Note: the PDK is modified. The flow below ran on ASAP7 with modified .lib files, in which the cells' delays, pin capacitances and power were randomly rescaled. The results are therefore not those of the original ASAP7. The other PDK files (.lef, .gds, wire RC) are unchanged.

File: config.mk
export PLATFORM = asap7
export DESIGN_NAME = seg7_scan_driver
export DESIGN_NICKNAME = d
export VERILOG_FILES = /design/src/rtl/seg7_scan_driver.sv
export SDC_FILE = /design/constraint.sdc
export NUM_CORES = 1
export LEC_CHECK = 0
export ABC_CLOCK_PERIOD_IN_PS = 810
export BC_NLDM_LIB_FILES = /design/modified/asap7sc7p5t_AO_RVT_FF_nldm_211120.lib /design/modified/asap7sc7p5t_INVBUF_RVT_FF_nldm_220122.lib /design/modified/asap7sc7p5t_OA_RVT_FF_nldm_211120.lib /design/modified/asap7sc7p5t_SIMPLE_RVT_FF_nldm_211120.lib /design/modified/asap7sc7p5t_SEQ_RVT_FF_nldm_220123.lib
export BUFFER_PORTS_ARGS = -buffer_cell BUFx2_ASAP7_75t_R
export CORE_UTILIZATION = 62
export CORNER = BC
export CTS_CLUSTER_SIZE = 20
export DETAILED_ROUTE_END_ITERATION = 10
export GPL_TIMING_DRIVEN = 0
export PLACE_DENSITY = 0.91
export REMOVE_ABC_BUFFERS = 1
export SYNTH_ARGS = -nofsm -noshare
export SYNTH_HDL_FRONTEND = slang
export SYNTH_SLANG_ARGS = --single-unit
File: constraint.sdc
# times in ps, capacitances in fF
create_clock -name io_clk -period 810 [get_ports io_clk]
set_input_delay 121.5 -clock io_clk [delete_from_list [all_inputs] [get_ports io_clk]]
set_output_delay 121.5 -clock io_clk [all_outputs]
set_load 0.5 [all_outputs]
File: src/rtl/seg7_scan_driver.sv
// Time-multiplexed hex display driver with per-frame snapshot of in_data.
// Optional build macro SEG7_LZ_BLANK_EN enables leading-zero blanking.
module seg7_scan_driver #(
    parameter int CLK_DIV = 50000,
    parameter int DIGITS  = 8
) (
    input  logic        io_clk,
    input  logic        resetn,
    input  logic [31:0] in_data,
    input  logic [7:0]  dp_in,
    input  logic        en,
    output logic [7:0]  an_n,
    output logic [6:0]  seg_n,
    output logic        dp_n,
    output logic        frame_done
);

    localparam int PW = (CLK_DIV > 2) ? $clog2(CLK_DIV) : 1;
    localparam logic [PW-1:0] P_LAST = PW'(CLK_DIV - 1);
    localparam logic [2:0] D_LAST = 3'(DIGITS - 1);
    localparam logic [31:0] NMASK = 32'((64'd1 << (4 * DIGITS)) - 64'd1);

    logic [PW-1:0] r_presc;
    logic [2:0]    r_digit_idx;
    logic [31:0]   r_shadow;
    logic [7:0]    r_an_n;
    logic [6:0]    r_seg_n;
    logic          r_dp_n;
    logic          r_frame_done;

    logic          w_tick;
    logic          w_last;
    logic [3:0]    w_nib;
    logic [6:0]    w_hex;
    logic [31:0]   w_shadow_m;
    logic [7:0]    w_blank;
    logic          w_dark;
    logic [7:0]    w_an_nx;
    logic [6:0]    w_seg_nx;
    logic          w_dp_nx;

    assign w_tick     = en && (r_presc == P_LAST);
    assign w_last     = (r_digit_idx == D_LAST);
    assign w_shadow_m = r_shadow & NMASK;
    assign w_nib      = w_shadow_m[{r_digit_idx, 2'b00} +: 4];

    always_comb begin
        w_hex = 7'h7F;
        unique case (w_nib)
            4'h0: w_hex = 7'h40;
            4'h1: w_hex = 7'h79;
            4'h2: w_hex = 7'h24;
            4'h3: w_hex = 7'h30;
            4'h4: w_hex = 7'h19;
            4'h5: w_hex = 7'h12;
            4'h6: w_hex = 7'h02;
            4'h7: w_hex = 7'h78;
            4'h8: w_hex = 7'h00;
            4'h9: w_hex = 7'h10;
            4'hA: w_hex = 7'h08;
            4'hB: w_hex = 7'h03;
            4'hC: w_hex = 7'h46;
            4'hD: w_hex = 7'h21;
            4'hE: w_hex = 7'h06;
            4'hF: w_hex = 7'h0E;
        endcase
    end

`ifdef SEG7_LZ_BLANK_EN
    // A digit is a leading zero when it and every higher active nibble are 0.
    always_comb begin
        w_blank = 8'h00;
        for (int i = 1; i < 8; i++) begin
            if (i < DIGITS) begin
                w_blank[i] = ((w_shadow_m >> (4 * i)) == 32'h0) && !dp_in[i];
            end
        end
    end
`else
    assign w_blank = 8'h00;
`endif

    assign w_dark = !en || w_blank[r_digit_idx];

    always_comb begin
        w_an_nx  = 8'hFF;
        w_seg_nx = 7'h7F;
        w_dp_nx  = 1'b1;
        if (!w_dark) begin
            w_an_nx  = ~(8'b1 << r_digit_idx);
            w_seg_nx = w_hex;
            w_dp_nx  = ~dp_in[r_digit_idx];
        end
    end

    always_ff @(posedge io_clk or negedge resetn) begin
        if (!resetn) begin
            r_presc <= '0;
        end else if (en) begin
            r_presc <= w_tick ? '0 : r_presc + PW'(1);
        end
    end

    always_ff @(posedge io_clk or negedge resetn) begin
        if (!resetn) begin
            r_digit_idx  <= 3'd0;
            r_shadow     <= 32'h0;
            r_frame_done <= 1'b0;
        end else begin
            r_frame_done <= w_tick && w_last;
            if (w_tick) begin
                r_digit_idx <= w_last ? 3'd0 : r_digit_idx + 3'd1;
                if (w_last) begin
                    r_shadow <= in_data;
                end
            end
        end
    end

    always_ff @(posedge io_clk or negedge resetn) begin
        if (!resetn) begin
            r_an_n  <= 8'hFF;
            r_seg_n <= 7'h7F;
            r_dp_n  <= 1'b1;
        end else begin
            r_an_n  <= w_an_nx;
            r_seg_n <= w_seg_nx;
            r_dp_n  <= w_dp_nx;
        end
    end

    assign an_n       = r_an_n;
    assign seg_n      = r_seg_n;
    assign dp_n       = r_dp_n;
    assign frame_done = r_frame_done;

endmodule

File: asap7_excerpts/config.mk
# Excerpt of asap7/config.mk
# The design's config.mk overrides what is set with ?=.
export DONT_USE_CELLS          = *x1p*_ASAP7* *xp*_ASAP7*
export DONT_USE_CELLS          += SDF* ICG*
export MIN_ROUTING_LAYER       ?= M2
export MIN_CLK_ROUTING_LAYER   ?= M4
export MAX_ROUTING_LAYER       ?= M7
File: asap7_excerpts/tech.lef
# Excerpt of asap7/lef/asap7_tech_1x_201209.lef
LAYER M2
  TYPE ROUTING ;
  DIRECTION HORIZONTAL ;
  WIDTH 0.018 ;
  PITCH 0.045 0.036 ;
END M2
LAYER M3
  TYPE ROUTING ;
  DIRECTION VERTICAL ;
  PITCH 0.036 ;
  WIDTH 0.018 ;
END M3
LAYER M4
  TYPE ROUTING ;
  DIRECTION HORIZONTAL ;
  PITCH 0.048 ;
  WIDTH 0.024 ;
END M4
LAYER M5
  TYPE ROUTING ;
  DIRECTION VERTICAL ;
  PITCH 0.048 ;
  WIDTH 0.024 ;
END M5
LAYER M6
  TYPE ROUTING ;
  DIRECTION HORIZONTAL ;
  PITCH 0.064 ;
  WIDTH 0.032 ;
END M6
LAYER M7
  TYPE ROUTING ;
  DIRECTION VERTICAL ;
  PITCH 0.064 ;
  WIDTH 0.032 ;
  TYPE ROUTING ;
  DIRECTION VERTICAL ;
END M7
# Excerpt of asap7/lef/asap7sc7p5t_28_R_1x_220121a.lef
SITE asap7sc7p5t
  CLASS CORE ;
  SIZE 0.054 BY 0.270 ;
END asap7sc7p5t
File: asap7_excerpts/setRC.tcl
# Excerpt of asap7/setRC.tcl
# kohm/um and fF/um, for estimates until the routed wires are extracted.
set_layer_rc -layer M2 -resistance 4.62311E-02 -capacitance 1.84542E-01
set_layer_rc -layer M3 -resistance 3.63251E-02 -capacitance 1.53955E-01
set_layer_rc -layer M4 -resistance 2.03083E-02 -capacitance 1.89434E-01
set_layer_rc -layer M5 -resistance 1.93005E-02 -capacitance 1.71593E-01
set_layer_rc -layer M6 -resistance 1.18619E-02 -capacitance 1.76146E-01
set_layer_rc -layer M7 -resistance 1.25311E-02 -capacitance 1.47030E-01
set_wire_rc -signal -resistance 3.23151E-02 -capacitance 1.73323E-01
set_wire_rc -clock -resistance 5.13971E-02 -capacitance 1.44549E-01
File: asap7_excerpts/modified/cells.lib
/* modified .lib: these are not the original PDK's values */
/* An excerpt, not the whole library; the values are the modified ones that the flow read. It holds,
   for a selection of cell families, the type with the most instances after synthesis (run 1). It
   also covers part of the worst setup path after synthesis (run 1). Some of that path's arcs have
   their delay table, with only the index points near the path's slews and loads. Where several
   tables fit an arc's edges, the slowest sets its delay; tables that set no delay on this path are
   left out. Further tables are examples, with their first few index points only. Units and nominal
   conditions, the same in each file, are given once. Other cells, attributes and tables are
   omitted. */
/* /design/modified/asap7sc7p5t_AO_RVT_FF_nldm_211120.lib (modified) */
library (asap7sc7p5t_AO_RVT_FF_nldm_211120) {
  delay_model : table_lookup;
  capacitive_load_unit (1,ff);
  leakage_power_unit : "1pW";
  time_unit : "1ps";
  voltage_unit : "1V";
  nom_voltage : 0.77;
  lu_table_template (delay_template_7x7_x1) {
    variable_1 : input_net_transition;
    variable_2 : total_output_net_capacitance;
  }
  cell (AO21x1_ASAP7_75t_R) {
    area : 0.08748;
    leakage_power () {
      value : 107.44;
    }
    pin (Y) {
      direction : output;
      function : "(A1 * A2) + (B)";
      timing () {
        related_pin : "A1";
        timing_sense : positive_unate;
        timing_type : combinational;
        cell_rise (delay_template_7x7_x1) {
          index_1 ("5, 10, 20");
          index_2 ("0.72, 1.44, 2.88");
          values ( \
            "14.8897, 17.6365, 22.5565", \
            "15.9499, 18.7012, 23.6146", \
            "17.7052, 20.5068, 25.4726" \
          );
        }
      }
    }
    pin (A1) {
      direction : input;
      capacitance : 0.582808;
    }
    pin (A2) {
      direction : input;
      capacitance : 0.596123;
    }
    pin (B) {
      direction : input;
      capacitance : 0.596395;
    }
  }
}
/* /design/modified/asap7sc7p5t_INVBUF_RVT_FF_nldm_220122.lib (modified) */
library (asap7sc7p5t_INVBUF_RVT_FF_nldm_211120) {
  lu_table_template (delay_template_7x7_x1) {
    variable_1 : input_net_transition;
    variable_2 : total_output_net_capacitance;
  }
  cell (BUFx2_ASAP7_75t_R) {
    area : 0.0729;
    leakage_power () {
      value : 207.879;
    }
    pin (Y) {
      direction : output;
      function : "A";
      timing () {
        related_pin : "A";
        timing_sense : positive_unate;
        timing_type : combinational;
        cell_fall (delay_template_7x7_x1) {
          index_1 ("5, 10");
          index_2 ("2.88, 5.76, 11.52");
          values ( \
            "22.3159, 27.772, 37.6991", \
            "24.6605, 30.0748, 39.9988" \
          );
        }
      }
    }
    pin (A) {
      direction : input;
      capacitance : 0.582812;
    }
  }
  cell (INVx1_ASAP7_75t_R) {
    area : 0.04374;
    leakage_power () {
      value : 57.0784;
    }
    pin (Y) {
      direction : output;
      function : "!A";
    }
    pin (A) {
      direction : input;
      capacitance : 0.827296;
    }
  }
  cell (INVx2_ASAP7_75t_R) {
    area : 0.05832;
    pin (Y) {
      direction : output;
      function : "!A";
      timing () {
        related_pin : "A";
        timing_sense : negative_unate;
        timing_type : combinational;
        cell_fall (delay_template_7x7_x1) {
          index_1 ("20, 40");
          index_2 ("1.44, 2.88, 5.76, 11.52");
          values ( \
            "10.4012, 14.5716, 20.9435, 31.0952", \
            "13.0532, 18.6891, 27.1971, 39.9371" \
          );
        }
      }
    }
    pin (A) {
      direction : input;
      capacitance : 1.59774;
    }
  }
}
/* /design/modified/asap7sc7p5t_OA_RVT_FF_nldm_211120.lib (modified) */
library (asap7sc7p5t_OA_RVT_FF_nldm_211120) {
  lu_table_template (delay_template_7x7_x1) {
    variable_1 : input_net_transition;
    variable_2 : total_output_net_capacitance;
  }
  power_lut_template (power_template_7x7_x1) {
    variable_1 : input_transition_time;
    variable_2 : total_output_net_capacitance;
  }
  cell (OA21x2_ASAP7_75t_R) {
    area : 0.10206;
    leakage_power () {
      value : 262.832;
    }
    pin (Y) {
      direction : output;
      function : "(A1 * B) + (A2 * B)";
      timing () {
        related_pin : "B";
        timing_sense : positive_unate;
        timing_type : combinational;
        when : "(A1 * !A2)";
        cell_rise (delay_template_7x7_x1) {
          index_1 ("10, 20");
          index_2 ("1.44, 2.88, 5.76");
          values ( \
            "17.6529, 20.2786, 24.789", \
            "19.4995, 22.1216, 26.6356" \
          );
        }
      }
      internal_power () {
        related_pin : "B";
        when : "(!A1 * A2)";
        rise_power (power_template_7x7_x1) {
          index_1 ("5, 10");
          index_2 ("1.44, 2.88, 5.76");
          values ( \
            "0.316173, 0.330805, 0.34711", \
            "0.307582, 0.321242, 0.338414" \
          );
        }
      }
    }
    pin (A1) {
      direction : input;
      capacitance : 0.568888;
    }
    pin (A2) {
      direction : input;
      capacitance : 0.596611;
    }
    pin (B) {
      direction : input;
      capacitance : 0.585415;
    }
  }
}
/* /design/modified/asap7sc7p5t_SIMPLE_RVT_FF_nldm_211120.lib (modified) */
library (asap7sc7p5t_SIMPLE_RVT_FF_nldm_250407) {
  lu_table_template (delay_template_7x7) {
    variable_1 : input_net_transition;
    variable_2 : total_output_net_capacitance;
  }
  power_lut_template (power_template_7x7) {
    variable_1 : input_transition_time;
    variable_2 : total_output_net_capacitance;
  }
  cell (AND2x2_ASAP7_75t_R) {
    area : 0.08748;
    cell_leakage_power : 136.17;
    leakage_power () {
      value : 136.17;
    }
    pin (Y) {
      direction : output;
      function : "(A * B)";
      timing () {
        related_pin : "A";
        timing_sense : positive_unate;
        timing_type : combinational;
        cell_rise (delay_template_7x7) {
          index_1 ("5, 10");
          index_2 ("1.44, 2.88");
          values ( \
            "16.5656, 19.4021", \
            "17.6713, 20.5051" \
          );
        }
      }
    }
    pin (A) {
      direction : input;
      capacitance : 0.74084;
    }
    pin (B) {
      direction : input;
      capacitance : 0.755884;
    }
  }
  cell (NAND2x1_ASAP7_75t_R) {
    area : 0.08748;
    cell_leakage_power : 156.269;
    leakage_power () {
      value : 156.269;
    }
    pin (Y) {
      direction : output;
      function : "(!A) + (!B)";
      timing () {
        related_pin : "B";
        timing_sense : negative_unate;
        timing_type : combinational;
        cell_rise (delay_template_7x7) {
          index_1 ("20, 40, 80");
          index_2 ("0.72, 1.44");
          values ( \
            "11.6536, 14.8944", \
            "15.4625, 19.7084", \
            "21.1695, 26.7603" \
          );
        }
      }
      internal_power () {
        related_pin : "B";
        rise_power (power_template_7x7) {
          index_1 ("5, 10, 20");
          index_2 ("0.72, 1.44");
          values ( \
            "0.31338, 0.342626", \
            "0.285821, 0.311195", \
            "0.276078, 0.291258" \
          );
        }
      }
    }
    pin (A) {
      direction : input;
      capacitance : 1.41346;
    }
    pin (B) {
      direction : input;
      capacitance : 1.41552;
    }
  }
  cell (NOR2x1_ASAP7_75t_R) {
    area : 0.08748;
    cell_leakage_power : 119.27;
    leakage_power () {
      value : 119.27;
    }
    pin (Y) {
      direction : output;
      function : "(!A * !B)";
      timing () {
        related_pin : "A";
        timing_sense : negative_unate;
        timing_type : combinational;
        cell_rise (delay_template_7x7) {
          index_1 ("5, 10, 20");
          index_2 ("0.72, 1.44, 2.88");
          values ( \
            "6.72714, 8.60009, 12.2633", \
            "7.93548, 9.86821, 13.5498", \
            "9.49221, 11.7966, 15.8874" \
          );
        }
      }
    }
    pin (A) {
      direction : input;
      capacitance : 1.45985;
    }
    pin (B) {
      direction : input;
      capacitance : 1.47961;
    }
  }
  cell (OR3x1_ASAP7_75t_R) {
    area : 0.08748;
    cell_leakage_power : 101.929;
    leakage_power () {
      value : 101.929;
    }
    pin (Y) {
      direction : output;
      function : "(A) + (B) + (C)";
      timing () {
        related_pin : "A";
        timing_sense : positive_unate;
        timing_type : combinational;
        cell_fall (delay_template_7x7) {
          index_1 ("20, 40");
          index_2 ("0.72, 1.44");
          values ( \
            "20.0919, 22.4148", \
            "24.1452, 26.547" \
          );
        }
      }
    }
    pin (A) {
      direction : input;
      capacitance : 0.640621;
    }
    pin (B) {
      direction : input;
      capacitance : 0.600923;
    }
    pin (C) {
      direction : input;
      capacitance : 0.633343;
    }
  }
  cell (TIEHIx1_ASAP7_75t_R) {
    area : 0.04374;
    cell_leakage_power : 1.08971;
    leakage_power () {
      value : 1.08971;
    }
    pin (H) {
      direction : output;
      function : "1";
    }
  }
  cell (XNOR2x2_ASAP7_75t_R) {
    area : 0.16038;
    cell_leakage_power : 355.039;
    leakage_power () {
      value : 355.039;
    }
    pin (Y) {
      direction : output;
      function : "(A * B) + (!A * !B)";
      timing () {
        related_pin : "A";
        timing_sense : non_unate;
        timing_type : combinational;
        cell_rise (delay_template_7x7) {
          index_1 ("5, 10");
          index_2 ("1.44, 2.88");
          values ( \
            "30.4809, 33.814", \
            "32.1793, 35.5203" \
          );
        }
      }
    }
    pin (A) {
      direction : input;
      capacitance : 1.47185;
    }
    pin (B) {
      direction : input;
      capacitance : 1.3795;
    }
  }
}
/* /design/modified/asap7sc7p5t_SEQ_RVT_FF_nldm_220123.lib (modified) */
library (asap7sc7p5t_SEQ_RVT_FF_nldm_220123) {
  lu_table_template (delay_template_7x7) {
    variable_1 : input_net_transition;
    variable_2 : total_output_net_capacitance;
  }
  power_lut_template (passive_power_template_7x1) {
    variable_1 : input_transition_time;
  }
  cell (DFFASRHQNx1_ASAP7_75t_R) {
    area : 0.37908;
    leakage_power () {
      value : 261.219;
    }
    pin (QN) {
      direction : output;
      function : "IQN";
      timing () {
        related_pin : "CLK";
        timing_sense : non_unate;
        timing_type : rising_edge;
        cell_rise (delay_template_7x7) {
          index_1 ("5, 10, 20");
          index_2 ("0.72, 1.44, 2.88");
          values ( \
            "37.3133, 40.8806, 46.7685", \
            "38.8436, 42.421, 48.3117", \
            "41.5785, 45.1563, 51.0465" \
          );
        }
      }
    }
    pin (CLK) {
      direction : input;
      capacitance : 0.543404;
      internal_power () {
        when : "(!D * !RESETN * !SETN * !QN)";
        rise_power (passive_power_template_7x1) {
          index_1 ("5, 10, 20");
          values ( \
            "0.54189, 0.534049, 0.526455" \
          );
        }
      }
    }
    pin (D) {
      direction : input;
      capacitance : 0.673303;
    }
    pin (RESETN) {
      direction : input;
      capacitance : 0.867142;
    }
    pin (SETN) {
      direction : input;
      capacitance : 1.25762;
    }
    ff (IQN,IQNN) {
      clear : "!SETN";
      clocked_on : "CLK";
      next_state : "!D";
      preset : "!RESETN";
    }
  }
}
The following results are with the modified .lib, not the original.
Word-level counts from Yosys, hierarchy flattened
Memories as Yosys holds them, arrays and structs flattened.
Index checks and enable logic that the tools add are counted.
{"block": "totals", "n_memories": 2, "elab_cells": 31, "input_bits": 43, "out_inout_bits": 17, "romBits": 120, "reg_bits": 68}
{"name": "(no name shown)", "words": 16, "width": 7, "rd": 1, "rd_ports_with_merged_regs": 0, "wr": 0, "line_no": "49", "source": "unique case (w_nib)"}
{"name": "(no name shown)", "words": 8, "width": 1, "rd": 1, "rd_ports_with_merged_regs": 0, "wr": 0, "line_no": "83", "source": "assign w_dark = !en || w_blank[r_digit_idx];"}
{"block": "op_classes", "eq_ne": 2, "order_cmp": 1, "reduce_logical": 5, "add_sub_neg": 2, "n_mux": 8, "shift": 2, "bitwise_logic": 2}
{"op": "$shiftx A32 B6 Y4", "count": 1}
{"op": "$add A16 B1 Y16 const B", "count": 1}
{"op": "$eq A16 B16 Y1 const B", "count": 1}
{"op": "$mux W16", "count": 1}
{"op": "$mux W8", "count": 1}
{"op": "$not A8 Y8", "count": 1}
{"op": "$shl A1 B3 Y8 const A", "count": 1}
{"op": "$mux W7", "count": 1}
{"op": "$lt A3 B4 Y1 const B", "count": 1}
{"op": "$add A3 B1 Y3 const B", "count": 1}
{"op": "$bmux W1 S3", "count": 1}
{"op": "$eq A3 B3 Y1 const B", "count": 1}
{"op": "$mux W1", "count": 3}
{"op": "$mux W3", "count": 1}
{"op": "$logic_and A1 B1 Y1", "count": 2}
{"op": "$reduce_and A2 Y1", "count": 1}
{"op": "$logic_not A1 Y1", "count": 1}
{"op": "$logic_or A1 B1 Y1", "count": 1}
{"op": "$not A1 Y1", "count": 1}

Longest topological paths before layout
Gate-level depths: netlist (run 1).
{"block": "depth", "word_depth": 4, "depth_mapped": 9, "depth_no_buf": 6}

Worst setup path before layout (run 1)
OpenSTA, ideal clock, no wires.
{"block": "synth_path", "path_type": "input to register", "start": "in en", "end": "reg r_shadow[16]", "stages": 9, "setup_time_ps": 14.9, "required_time_ps": 795.1, "slack_ps": 460.0, "arrival_time_ps": 335.2, "path_cell_list": "BUFx3 -> INVx2 -> OR3x1 -> BUFx2 -> OR5x1 -> BUFx6f -> BUFx6f -> NAND2x1 -> OA21x2"}
{"block": "synth_via", "elab_chain_len": 2}
{"element": "from (decl)", "line_no": "11", "source": "input logic en,"}
{"element": "$logic_and A1 B1 Y1", "line_no": "42", "source": "assign w_tick = en && (r_presc == P_LAST);"}
{"element": "$reduce_and A2 Y1 (no source line)"}
{"element": "to (signal assigned)", "line_no": "114", "source": "r_shadow <= in_data;"}
{"element": "to (decl)", "line_no": "25", "source": "logic [31:0] r_shadow;"}
Every way passes these cells.
A chain may end at the register's enable or synchronous reset.

Worst setup path in the final report (run 1)
{"block": "layout_path", "start": "reg r_digit_idx[1]", "end": "reg r_seg_n[0] (netlist: seg_n[0])"}
{"block": "layout_via", "elab_chain_len": 4, "elab_cells_between_ends": 6}
{"element": "from (decl)", "line_no": "24", "source": "logic [2:0] r_digit_idx;"}
{"element": "from (signal assigned)", "line_no": "112", "source": "r_digit_idx <= w_last ? 3'd0 : r_digit_idx + 3'd1;"}
{"element": "branches (longest 3 deep; another with $mem_v2 Z16 W7)"}
{"element": "$mux W7 *", "line_no": "89", "source": "if (!w_dark) begin"}
{"element": "named net w_seg_nx[0]", "line_no": "39", "source": "logic [6:0] w_seg_nx;"}
{"element": "to (signal assigned)", "line_no": "127", "source": "r_seg_n <= w_seg_nx;"}
{"element": "to (decl)", "line_no": "27", "source": "logic [6:0] r_seg_n;"}
Mark *: on every way through the listed nets, which the timed path passes. The select of a mux whose other input is x is not followed.

Cells and area after synthesis (run 1), for the excerpt's cell types
{"cell_type": "DFFASRHQNx1", "count": 68, "total_area_um2": 25.777}
{"cell_type": "NAND2x1", "count": 47, "total_area_um2": 4.112}
{"cell_type": "INVx1", "count": 37, "total_area_um2": 1.618}
{"cell_type": "OA21x2", "count": 33, "total_area_um2": 3.368}
{"cell_type": "AND2x2", "count": 22, "total_area_um2": 1.925}
{"cell_type": "OR3x1", "count": 14, "total_area_um2": 1.225}
{"cell_type": "AO21x1", "count": 11, "total_area_um2": 0.962}
{"cell_type": "BUFx2", "count": 10, "total_area_um2": 0.729}
{"cell_type": "XNOR2x2", "count": 8, "total_area_um2": 1.283}
{"cell_type": "NOR2x1", "count": 3, "total_area_um2": 0.262}
{"cell_type": "INVx2", "count": 1, "total_area_um2": 0.058}
{"cell_type": "TIEHIx1", "count": 1, "total_area_um2": 0.044}
{"cell_type": "other types (23)", "count": 92, "total_area_um2": 11.241}
{"cell_type": "total", "count": 347, "total_area_um2": 52.605}

Slew, load and delay along the worst setup path after synthesis (run 1)
OpenSTA, ideal clock, no wires.
{"block": "synth_launch", "path_type": "input to register", "port_arrival_ps": 121.5}
{"cell_type": "BUFx3", "pins": "A -> Y", "edge_in_out": "rise -> rise", "input_transition_ps": 0.0, "fanout": 7, "load_cap_fF": 8.74, "cell_delay_ps": 24.9}
{"cell_type": "INVx2", "pins": "A -> Y", "edge_in_out": "rise -> fall", "input_transition_ps": 29.2, "fanout": 5, "load_cap_fF": 3.27, "cell_delay_ps": 17.5}
{"cell_type": "OR3x1", "pins": "A -> Y", "edge_in_out": "fall -> fall", "input_transition_ps": 21.4, "fanout": 1, "load_cap_fF": 0.58, "cell_delay_ps": 19.9}
{"cell_type": "BUFx2", "pins": "A -> Y", "edge_in_out": "fall -> fall", "input_transition_ps": 7.6, "fanout": 7, "load_cap_fF": 5.67, "cell_delay_ps": 28.8}
{"cell_type": "OR5x1", "pins": "C -> Y", "edge_in_out": "fall -> fall", "input_transition_ps": 24.4, "fanout": 2, "load_cap_fF": 1.93, "cell_delay_ps": 34.7}
{"cell_type": "BUFx6f", "pins": "A -> Y", "edge_in_out": "fall -> fall", "input_transition_ps": 16.4, "fanout": 10, "load_cap_fF": 11.51, "cell_delay_ps": 28.2}
{"cell_type": "BUFx6f", "pins": "A -> Y", "edge_in_out": "fall -> fall", "input_transition_ps": 19.1, "fanout": 10, "load_cap_fF": 14.16, "cell_delay_ps": 30.9}
{"cell_type": "NAND2x1", "pins": "B -> Y", "edge_in_out": "fall -> rise", "input_transition_ps": 22.4, "fanout": 1, "load_cap_fF": 0.59, "cell_delay_ps": 11.5}
{"cell_type": "OA21x2", "pins": "B -> Y", "edge_in_out": "rise -> rise", "input_transition_ps": 15.6, "fanout": 1, "load_cap_fF": 0.67, "cell_delay_ps": 17.3}
{"block": "synth_capture", "arrival_time_ps": 335.2, "required_time_ps": 795.1, "slack_ps": 460.0}

The following results are with the modified .lib, not the original.
==> results of run 1 <==
-- cell type report --
type                    instances  area (um^2)
multi-input cells             218         22.8
well taps                      66         1.92
clock inverters                 3        0.219
repair buffers                 62         5.26
fillers                       415         19.7
clock buffers                  13         1.31
flip-flops and latches         68         25.8
tie cells                      68         2.97
inverters                      39         1.75
-- layout by cell type, fill, tap and decap left out, types with 3 or more instances in the layout --
cell,n
OR3x1,14
OA21x2,33
INVx1,37
INVx3,4
BUFx2,71
BUFx16f,3
AND2x2,22
AND3x1,13
OA211x2,10
AOI211x1,3
NOR2x1,3
TIEHIx1,68
NAND2x1,47
OR2x2,8
XNOR2x2,8
AND4x1,9
AO21x1,11
DFFASRHQNx1,68
OAI21x1,6
XOR2x2,5
OR4x1,8
-- cell families after synthesis --
logic type                after synthesis  synth area share
and+or+nand+nor                       133             0.234
AOI/OAI and AO/OA                      72             0.160
DFF                                    68             0.490
buffers and inverters                  60            0.0754
xor gates and xnor gates               13            0.0396
other                                   1          0.000831
-- power by group through the flow --
stage	clock network [mW]	registers (mW)	logic [mW]
after floorplan	0	0.229	0.0656
after global placement	0	0.231	0.0790
after detailed placement	0	0.231	0.0819
after CTS	0.0944	0.225	0.0821
after global routing	0.0980	0.227	0.0855
final	0.0937	0.226	0.0822
-- sequential cells by signal, summed over array words and instances (netlist names) --
name,flops
r_shadow,32
r_presc,16
an_n,8
seg_n,7
r_digit_idx,3
dp_n,1
frame_done,1
-- routing by layer --
metal,GRT usage,part of all wire,vias to the layer above,routed length (um)
M3,0.178,0.50,218,430
M1,-,-,1324,-
M4,0.0326,0.12,34,105
M5,0.0318,0.042,0,36
M6,0,0,0,0
M7,0,0,-,0
M2,0.194,0.34,1814,290
-- path summary, 6_finish.rpt --
kind / from / to / slack (ps)
hold / removal: r_presc[14]$_DFFE_PN0P_ / r_presc[15]$_DFFE_PN0P_ / 51
setup / recovery: r_digit_idx[1]$_DFFE_PN0P_ / seg_n[0]$_DFF_PN1_ / 393
hold reg to reg: r_presc[14]$_DFFE_PN0P_ / r_presc[15]$_DFFE_PN0P_ / 51
setup reg to reg: r_digit_idx[1]$_DFFE_PN0P_ / seg_n[0]$_DFF_PN1_ / 393
min in group asynchronous: resetn / r_shadow[2]$_DFFE_PN0P_ / 66
max in group asynchronous: resetn / seg_n[0]$_DFF_PN1_ / 612
-- stage by stage --
| step | utilization | area [um^2] | worst slack, ps |
|---|---|---|---|
| global placement | 0.728 | 59.5 | 289 |
| floorplan | - | 53.3 | 383 |
| detailed placement | 0.740 | 60.5 | 381 |
| CTS | 0.759 | 62.1 | 397 |
| finish | 0.759 | 62.1 | 393 |
| global route | 0.759 | 62.1 | 383 |
-- worst max-delay path, stage by stage, from the launching register on --
cell and delay (ps):
DFFASRHQNx1 146, INVx3 55, AO21x1 35, AOI211x1 23
AND3x1 58, XNOR2x2 48, AO221x2 27
==> flow_summary_export.csv, run 1 <==
group,metric,value,unit
status,status,"finished, final reports clean",
sta,slew-limit-headroom,0.247,
synthesis,ys_warn_count,1,
clock_network,ctsHtreeMaxLevel,3,
floorplanning,io-pin-count,60,
final_layout,drive_gt1_frac,0.372,
sta,final_hold_viol_count,0,
place,dp_hpwl,637,um
synthesis,syn_inst,347,
synthesis,synthArstFlopShare,1.00,
power_and_ir_drop,comb_power_share,0.205,
synthesis,ys_seq_area_frac,0.490,
global_route,grt_max_degree,42,
synthesis,synthFlopType,"DFFASRHQNx1",
sta,whs,51.1,ps
final_layout,final_cells,537,
drt,num_vias,3390,
worst_setup_path,cp_data_arrival_time,471,ps
min_path,whs_path_depth,2,
clock_network,cts-root-buf,"BUFx2",
flow_run,max_cap_viol_count,0,
worst_setup_path,critPathMaxFanout,35,
global_route,grt_pass1_wl,1440,um
power_and_ir_drop,powerDensity,6470,mW/mm^2
clock_network,clock_path_buffers,2,
final_layout,antennaDiodeCount,0,
drt,wirelength,862,um
drt,wl_per_cell,1.61,um
power_and_ir_drop,p_int,0.304,mW
place,placedCellCount,521,
clock_network,cts_setup_buffers,0,
synthesis,syn_area,52.6,um^2
clock_network,clk_transition_reported_paths,39,ps
worst_setup_path,crit_type,"register to register",
clock_network,clock_latency,69,ps
drt,first_pass_iters,4,
place,io_buffer_count,59,
global_route,grt_pass1_vias,3264,
power_and_ir_drop,p_sw_frac,0.242,
synthesis,synthTopCellsByArea,"DFFASRHQNx1, NAND2x1, OA21x2",
floorplanning,fp.dieW,11.2,um
min_path,min_path_type,"register to register",
sta,finalCritPeriodShare,0.515,
clock_network,cts.sinks,68,
final_layout,area_growth,18.0,%
sta,finalSetupViolations,0,
clock_network,cts_hold_buf,0,
clock_network,cts_tree,"done",
synthesis,post-synth-top-area-cell,"DFFASRHQNx1",
power_and_ir_drop,seqPwrFrac,0.562,
global_route,overflow,0,
sta,finClkSkew,5.92,ps
floorplanning,die_h,11.2,um
power_and_ir_drop,p_clk_frac,0.233,
floorplanning,start_util,0.643,
synthesis,synthMostInstantiatedCell,"DFFASRHQNx1",
synthesis,synth_area_per_cell,0.152,um^2
sta,max_freq,2400,MHz
worst_setup_path,worst_ep_required_time,863,ps
clock_network,cts_buffers,9,
drt,antenna_left,0,
drt,drt_iter0_drc,81,
final_layout,finalNetCount,509,
power_and_ir_drop,finalPower,0.401,mW
worst_setup_path,critPathCaptureType,"register",
power_and_ir_drop,ir_drop,1.97,mV
sta,worst_pin_slew,241,ps
power_and_ir_drop,p_switching,0.0972,mW
floorplanning,rows,33,
global_route,grt_usage,0.0885,
drt,via_per_inst,6.31,
floorplanning,die_area,126,um^2
floorplanning,core_area,81.8,um^2
synthesis,synth_seq_cells,68,
clock_network,cts_resized,0,
place,globalplace.congestion,0.563,
drt,drc,0,
synthesis,synth_top_cell_area_share,0.490,
power_and_ir_drop,leakagePower,58.9,nW
synthesis,synth_cell_type_count,35,
sta,rsz0062_at_grt,"no",
sta,fin_crit,417,ps
sta,final-max-slew-violation-count,0,
synthesis,synth_common_cells,"DFFASRHQNx1, NAND2x1, INVx1, OA21x2, AND2x2",
sta,setup_tns,0,ps
worst_setup_path,reg2reg_depth,6,
worst_setup_path,start_kind,"register",
No activity file was read; power rests on OpenSTA's default activity.
==> inputs of run 2 (changes only) <==
--- a/config.mk
+++ b/config.mk
@@ -5,15 +5,15 @@
 export SDC_FILE = /design/constraint.sdc
 export NUM_CORES = 1
 export LEC_CHECK = 0
-export ABC_CLOCK_PERIOD_IN_PS = 810
+export ABC_CLOCK_PERIOD_IN_PS = 370
 export BC_NLDM_LIB_FILES = /design/modified/asap7sc7p5t_AO_RVT_FF_nldm_211120.lib /design/modified/asap7sc7p5t_INVBUF_RVT_FF_nldm_220122.lib /design/modified/asap7sc7p5t_OA_RVT_FF_nldm_211120.lib /design/modified/asap7sc7p5t_SIMPLE_RVT_FF_nldm_211120.lib /design/modified/asap7sc7p5t_SEQ_RVT_FF_nldm_220123.lib
 export BUFFER_PORTS_ARGS = -buffer_cell BUFx2_ASAP7_75t_R
-export CORE_UTILIZATION = 62
+export CORE_UTILIZATION = 52
 export CORNER = BC
 export CTS_CLUSTER_SIZE = 20
 export DETAILED_ROUTE_END_ITERATION = 10
 export GPL_TIMING_DRIVEN = 0
-export PLACE_DENSITY = 0.91
+export PLACE_DENSITY = 0.82
 export REMOVE_ABC_BUFFERS = 1
 export SYNTH_ARGS = -nofsm -noshare
 export SYNTH_HDL_FRONTEND = slang
==> constraint.sdc (replaced) <==
# times in ps, capacitances in fF
create_clock -name io_clk -period 370 [get_ports io_clk]
set_input_delay 55.5 -clock io_clk [delete_from_list [all_inputs] [get_ports io_clk]]
set_output_delay 55.5 -clock io_clk [all_outputs]
set_load 0.5 [all_outputs]
The following results are with the modified .lib, not the original.
==> run 2 against run 1 <==
Effect of this change:
- die area is 16% higher
- largest power group unchanged
- highest routed layer unchanged
- clock power is 56% higher
- total power is 110% higher
- clock skew is 0.38 ps lower
==> flow_summary_export.csv, run 2 (synthesis gave the netlist of run 1 again) <==
group,metric,value,unit
status,status,"finished, final reports clean",
sta,finClkSkew,5.54,ps
power_and_ir_drop,finalPower,0.825,mW
final_layout,area_growth,20.0,%
floorplanning,die_h,12.1,um
sta,worst_pin_slew,121,ps
floorplanning,die_area,145,um^2
clock_network,cts.sinks,68,
clock_network,cts_buffers,9,
drt,first_pass_iters,4,
drt,num_vias,3488,
worst_setup_path,path_cells,"INVx1, AND2x2, NAND2x1, AND3x1, XNOR2x2, AO221x2",
global_route,grt_usage,0.0789,
place,dp_hpwl,670,um
sta,setup_tns,0,ps
drt,wirelength,913,um
final_layout,antennaDiodeCount,0,
final_layout,final_area,63.1,um^2
worst_setup_path,critPathMaxFanout,15,
final_layout,largest_reg_flops,32,
drt,antenna_left,0,
floorplanning,start_util,0.542,
final_layout,top_register,"r_shadow",
clock_network,cts-root-buf,"BUFx2",
place,place_area,60.7,um^2
power_and_ir_drop,leakagePower,60.2,nW
drt,drt_iter0_drc,105,
sta,finalCritPeriodShare,0.958,
worst_setup_path,max_stage_delay,86,ps
worst_setup_path,crit_family,"simple AND/OR/NAND/NOR gates",
sta,final-max-slew-violation-count,0,
worst_setup_path,crit_type,"register to register",
final_layout,multi_input_area,22.8,um^2
worst_setup_path,ff2ff_setup_slack,16,ps
final_layout,seqCellArea,25.8,um^2
clock_network,cts_resized,0,
min_path,min_path_type,"input port to register",
power_and_ir_drop,ir_drop,5.41,mV
worst_setup_path,start_kind,"register",
clock_network,ctsHtreeMaxLevel,3,
worst_setup_path,critPathSlowestCell,"DFFASRHQNx1",
drt,wl_per_cell,1.64,um
global_route,overflow,0,
clock_network,clock_latency,66,ps
floorplanning,io-pin-count,60,
final_layout,finalNetCount,526,
sta,max_freq,2820,MHz
sta,whs,5.31,ps
global_route,grt_max_degree,34,
sta,rsz0062_at_grt,"no",
flow_run,max_cap_viol_count,0,
floorplanning,core_area,97.1,um^2
min_path,whs_path_depth,2,
sta,finalSetupViolations,0,
final_layout,final_common_cell,"BUFx2",
worst_setup_path,critPathCaptureType,"register",
place,dp_slack,-40.0,ps
clock_network,clk_transition_reported_paths,34,ps
worst_setup_path,critPathBufInv,1,
global_route,grt_pass1_wl,1520,um
final_layout,mostFrequentLayoutCells,"BUFx2, DFFASRHQNx1, TIEHIx1, NAND2x1, INVx1",
sta,fin_crit,354,ps
floorplanning,rows,36,
global_route,grt_pass1_vias,3282,
clock_network,cts_tree,"done",
sta,setup_slack,15.6,ps
worst_setup_path,cp_data_arrival_time,406,ps
worst_setup_path,reg2reg_depth,6,
final_layout,drive_gt1_frac,0.388,
place,io_buffer_count,59,
clock_network,clock_path_buffers,2,
worst_setup_path,worst_ep_required_time,422,ps
drt,via_per_inst,6.27,
worst_setup_path,cp.depth,6,
power_and_ir_drop,powerDensity,13100,mW/mm^2
final_layout,fill_cells,529,
sta,final_hold_viol_count,0,
floorplanning,fp.dieW,12.1,um
place,globalplace.congestion,0.543,
sta,slew-limit-headroom,0.623,
drt,drc,0,
## run 2: changes by cell type in the layout (fill, tap and decap cells not counted), sizes merged
| cell | delta |
|---|---|
| BUF | +16 |
| INV | -3 |
## run 2: cell type report
| type | instances | share of cell area |
|---|---|---|
| Sequential cell | 68 | 0.409 |
| Multi-Input combinational cell | 218 | 0.362 |
| Timing Repair Buffer | 79 | 0.107 |
| Tie cell | 68 | 0.0471 |
| Tap cell | 72 | 0.0333 |
| Inverter | 39 | 0.0277 |
| Clock buffer | 12 | 0.0146 |
## run 2: worst register-to-register path: stages (launching register included)
cell and delay, ps:
DFFASRHQNx1 86, INVx1 60, AND2x2 39, NAND2x1 22, AND3x1 57, XNOR2x2 49, AO221x2 27
## run 2: final timing paths
check	startpoint	end
max	r_digit_idx[0]$_DFFE_PN0P_	seg_n[0]$_DFF_PN1_
min	in_data[20]	r_shadow[20]$_DFFE_PN0P_
max reg2reg	r_digit_idx[0]$_DFFE_PN0P_	seg_n[0]$_DFF_PN1_
min reg2reg	r_shadow[30]$_DFFE_PN0P_	r_shadow[30]$_DFFE_PN0P_
max in group asynchronous	resetn	seg_n[4]$_DFF_PN1_
min in group asynchronous	resetn	r_shadow[7]$_DFFE_PN0P_
## run 2: repair_timing
action	in CTS	in global routing
endpoints found under the setup margin	24	1
hold buffers	1	8
endpoints found under the hold margin	16	8
setup buffers	1	7
## run 2: report_power, final
group | internal (mW) | switching, mW | leakage [nW]
sequential | 0.454 | 0.0374 | 11.5
clock | 0.0554 | 0.0903 | 1.35
combinational | 0.115 | 0.0725 | 47.4
## run 2: per-layer routing
| metal | part of all wire | vias to the layer above | global-route usage | wire, um |
|---|---|---|---|---|
| M5 | 0.043 | 0 | 0.0331 | 39 |
| M6 | 0 | 0 | 0 | 0 |
| M7 | 0 | - | 0 | 0 |
| M1 | - | 1354 | - | - |
| M4 | 0.10 | 39 | 0.0261 | 94 |
| M3 | 0.48 | 218 | 0.150 | 441 |
| M2 | 0.37 | 1877 | 0.180 | 337 |
## run 2: per-stage QoR
| step | util | instances |
|---|---|---|
| floorplan | - | 393 |
| global placement | 0.615 | 524 |
| detailed placement | 0.625 | 527 |
| CTS | 0.637 | 541 |
| global route | 0.650 | 556 |
| finish | 0.650 | 556 |
==> inputs of run 3 (changes only) <==
--- a/config.mk
+++ b/config.mk
@@ -13,6 +13,7 @@
 export CTS_CLUSTER_SIZE = 20
 export DETAILED_ROUTE_END_ITERATION = 10
 export GPL_TIMING_DRIVEN = 0
+export HOLD_SLACK_MARGIN = 10.0
 export PLACE_DENSITY = 0.82
 export REMOVE_ABC_BUFFERS = 1
 export SYNTH_ARGS = -nofsm -noshare
The following results are with the modified .lib, not the original.
==> run 3 against run 2 <==
Effect of this change:
- clock power barely moved
- sequential share of layout area shrank 1.1 points
- die area is the same
- setup slack about the same
- highest routed layer unchanged
==> flow_summary_export.csv, run 3 (synthesis gave the netlist of run 1 again) <==
group,metric,value,unit
drt,drc,0,
drt,first_pass_iters,4,
drt,wirelength,942,um
power_and_ir_drop,p_int,0.630,mW
sta,final-max-slew-violation-count,0,
final_layout,top_register,"r_shadow",
final_layout,antennaDiodeCount,0,
clock_network,clk_transition_reported_paths,33,ps
drt,drt_iter0_drc,96,
worst_setup_path,critPathBufInv,1,
final_layout,mostFrequentLayoutCells,"BUFx2, DFFASRHQNx1, TIEHIx1, NAND2x1, INVx1",
floorplanning,rows,36,
floorplanning,io-pin-count,60,
clock_network,cts.sinks,68,
power_and_ir_drop,p_clk_frac,0.176,
final_layout,final_common_cell,"BUFx2",
floorplanning,fp.dieW,12.1,um
sta,max_freq,2820,MHz
worst_setup_path,critPathCaptureType,"register",
sta,final_hold_viol_count,0,
floorplanning,die_area,145,um^2
final_layout,final_area,64.9,um^2
clock_network,cts-root-buf,"BUFx2",
final_layout,drive_gt1_frac,0.418,
clock_network,cts_resized,0,
sta,fin_crit,354,ps
sta,finClkSkew,5.22,ps
drt,num_vias,3570,
floorplanning,core_area,97.1,um^2
clock_network,cts_tree,"done",
status,status,"finished, final reports clean",
power_and_ir_drop,comb_power_share,0.234,
drt,wl_per_cell,1.62,um
final_layout,finalNetCount,551,
sta,finalSetupViolations,0,
worst_setup_path,cp_data_arrival_time,406,ps
floorplanning,start_util,0.542,
clock_network,clock_latency,67,ps
power_and_ir_drop,powerDensity,12800,mW/mm^2
worst_setup_path,path_cells,"INVx1, AND2x2, NAND2x1, AND3x1, XNOR2x2, AO221x2",
drt,via_per_inst,6.14,
sta,rsz0062_at_grt,"no",
worst_setup_path,critPathSlowestCell,"DFFASRHQNx1",
clock_network,ctsHtreeMaxLevel,3,
global_route,grt_usage,0.0822,
min_path,min_path_type,"input port to async pin",
clock_network,cts_buffers,9,
global_route,overflow,0,
clock_network,clock_path_buffers,2,
flow_run,max_cap_viol_count,0,
final_layout,final_util,0.669,
place,io_buffer_count,59,
global_route,grt_pass1_wl,1580,um
worst_setup_path,worst_ep_required_time,422,ps
worst_setup_path,crit_type,"register to register",
worst_setup_path,max_stage_delay,86,ps
sta,worst_pin_slew,121,ps
worst_setup_path,start_kind,"register",
power_and_ir_drop,p_sw_frac,0.243,
global_route,grt_pass1_vias,3459,
power_and_ir_drop,p_switching,0.202,mW
worst_setup_path,critPathMaxFanout,15,
place,place_area,60.7,um^2
final_layout,largest_reg_flops,32,
global_route,grt_max_degree,34,
power_and_ir_drop,leakagePower,62.8,nW
final_layout,area_growth,23.4,%
place,globalplace.congestion,0.543,
place,dp_hpwl,670,um
worst_setup_path,crit_family,"simple AND/OR/NAND/NOR gates",
drt,antenna_left,0,
power_and_ir_drop,ir_drop,5.42,mV
sta,slew-limit-headroom,0.623,
sta,finalCritPeriodShare,0.958,
power_and_ir_drop,seqPwrFrac,0.590,
floorplanning,die_h,12.1,um
[run 3: cell count changes in the layout (fill, tap and decap cells not counted)]
cell   previous run  this run
BUFx2            78       103
[run 3: what timing repair did]
action / in CTS / in global routing
setup buffers: 1 / 7
hold endpoints to repair: 50 / 1
pin swaps: 0 / 0
setup endpoints to repair: 24 / 1
hold buffers: 33 / 1
[run 3: final cells by class]
| cell class | count | area (um^2) |
|---|---|---|
| tie | 68 | 2.97 |
| timing repair buffer | 104 | 8.57 |
| multi-input combinational | 218 | 22.8 |
| fill | 505 | 32.2 |
| clock buffer | 12 | 0.919 |
| tap | 72 | 2.10 |
| inverter | 39 | 1.75 |
| sequential | 68 | 25.8 |
[run 3: power groups by stage]
stage                     clock, mW  sequential, mW  combinational (mW)
final                         0.146           0.491               0.195
after global routing          0.156           0.494               0.203
after floorplan                   0           0.501               0.144
after CTS                     0.147           0.492               0.190
after global placement            0           0.506               0.173
after detailed placement          0           0.505               0.180
[run 3: routing by layer]
layer | up-vias | GRT usage | wire length, um
M1 | 1404 | - | -
M2 | 1914 | 0.184 | 348
M3 | 218 | 0.164 | 468
M4 | 34 | 0.0236 | 88
M5 | 0 | 0.0314 | 37
M6 | 0 | 0 | 0
M7 | - | 0 | 0
[run 3: through the flow]
step	cells	hold slack (ps)	TNS [ps]	power (mW)	setup slack [ps]
finish	581	14.9	0	0.832	15.6
global route	581	11.6	0	0.852	6.80
CTS	573	12.1	0	0.830	7.94
detailed placement	527	51.4	-147	0.685	-40.0
global placement	524	50.8	-2862	0.680	-86.7
floorplan	393	29.5	-1255	0.644	-38.3
[run 3: worst paths after layout]
check / from / end / slack, ps / depth (start not counted)
worst min-delay path: resetn / r_shadow[7]$_DFFE_PN0P_ / 15 / 2
worst max-delay path: r_digit_idx[0]$_DFFE_PN0P_ / seg_n[0]$_DFF_PN1_ / 16 / 6
min in group io_clk: in_data[22] / r_shadow[22]$_DFFE_PN0P_ / 22 / 3
worst max register to register: r_digit_idx[0]$_DFFE_PN0P_ / seg_n[0]$_DFF_PN1_ / 16 / 6
max in group asynchronous: resetn / seg_n[4]$_DFF_PN1_ / 262 / 3
worst min register to register: r_shadow[9]$_DFFE_PN0P_ / r_shadow[9]$_DFFE_PN0P_ / 53 / 2
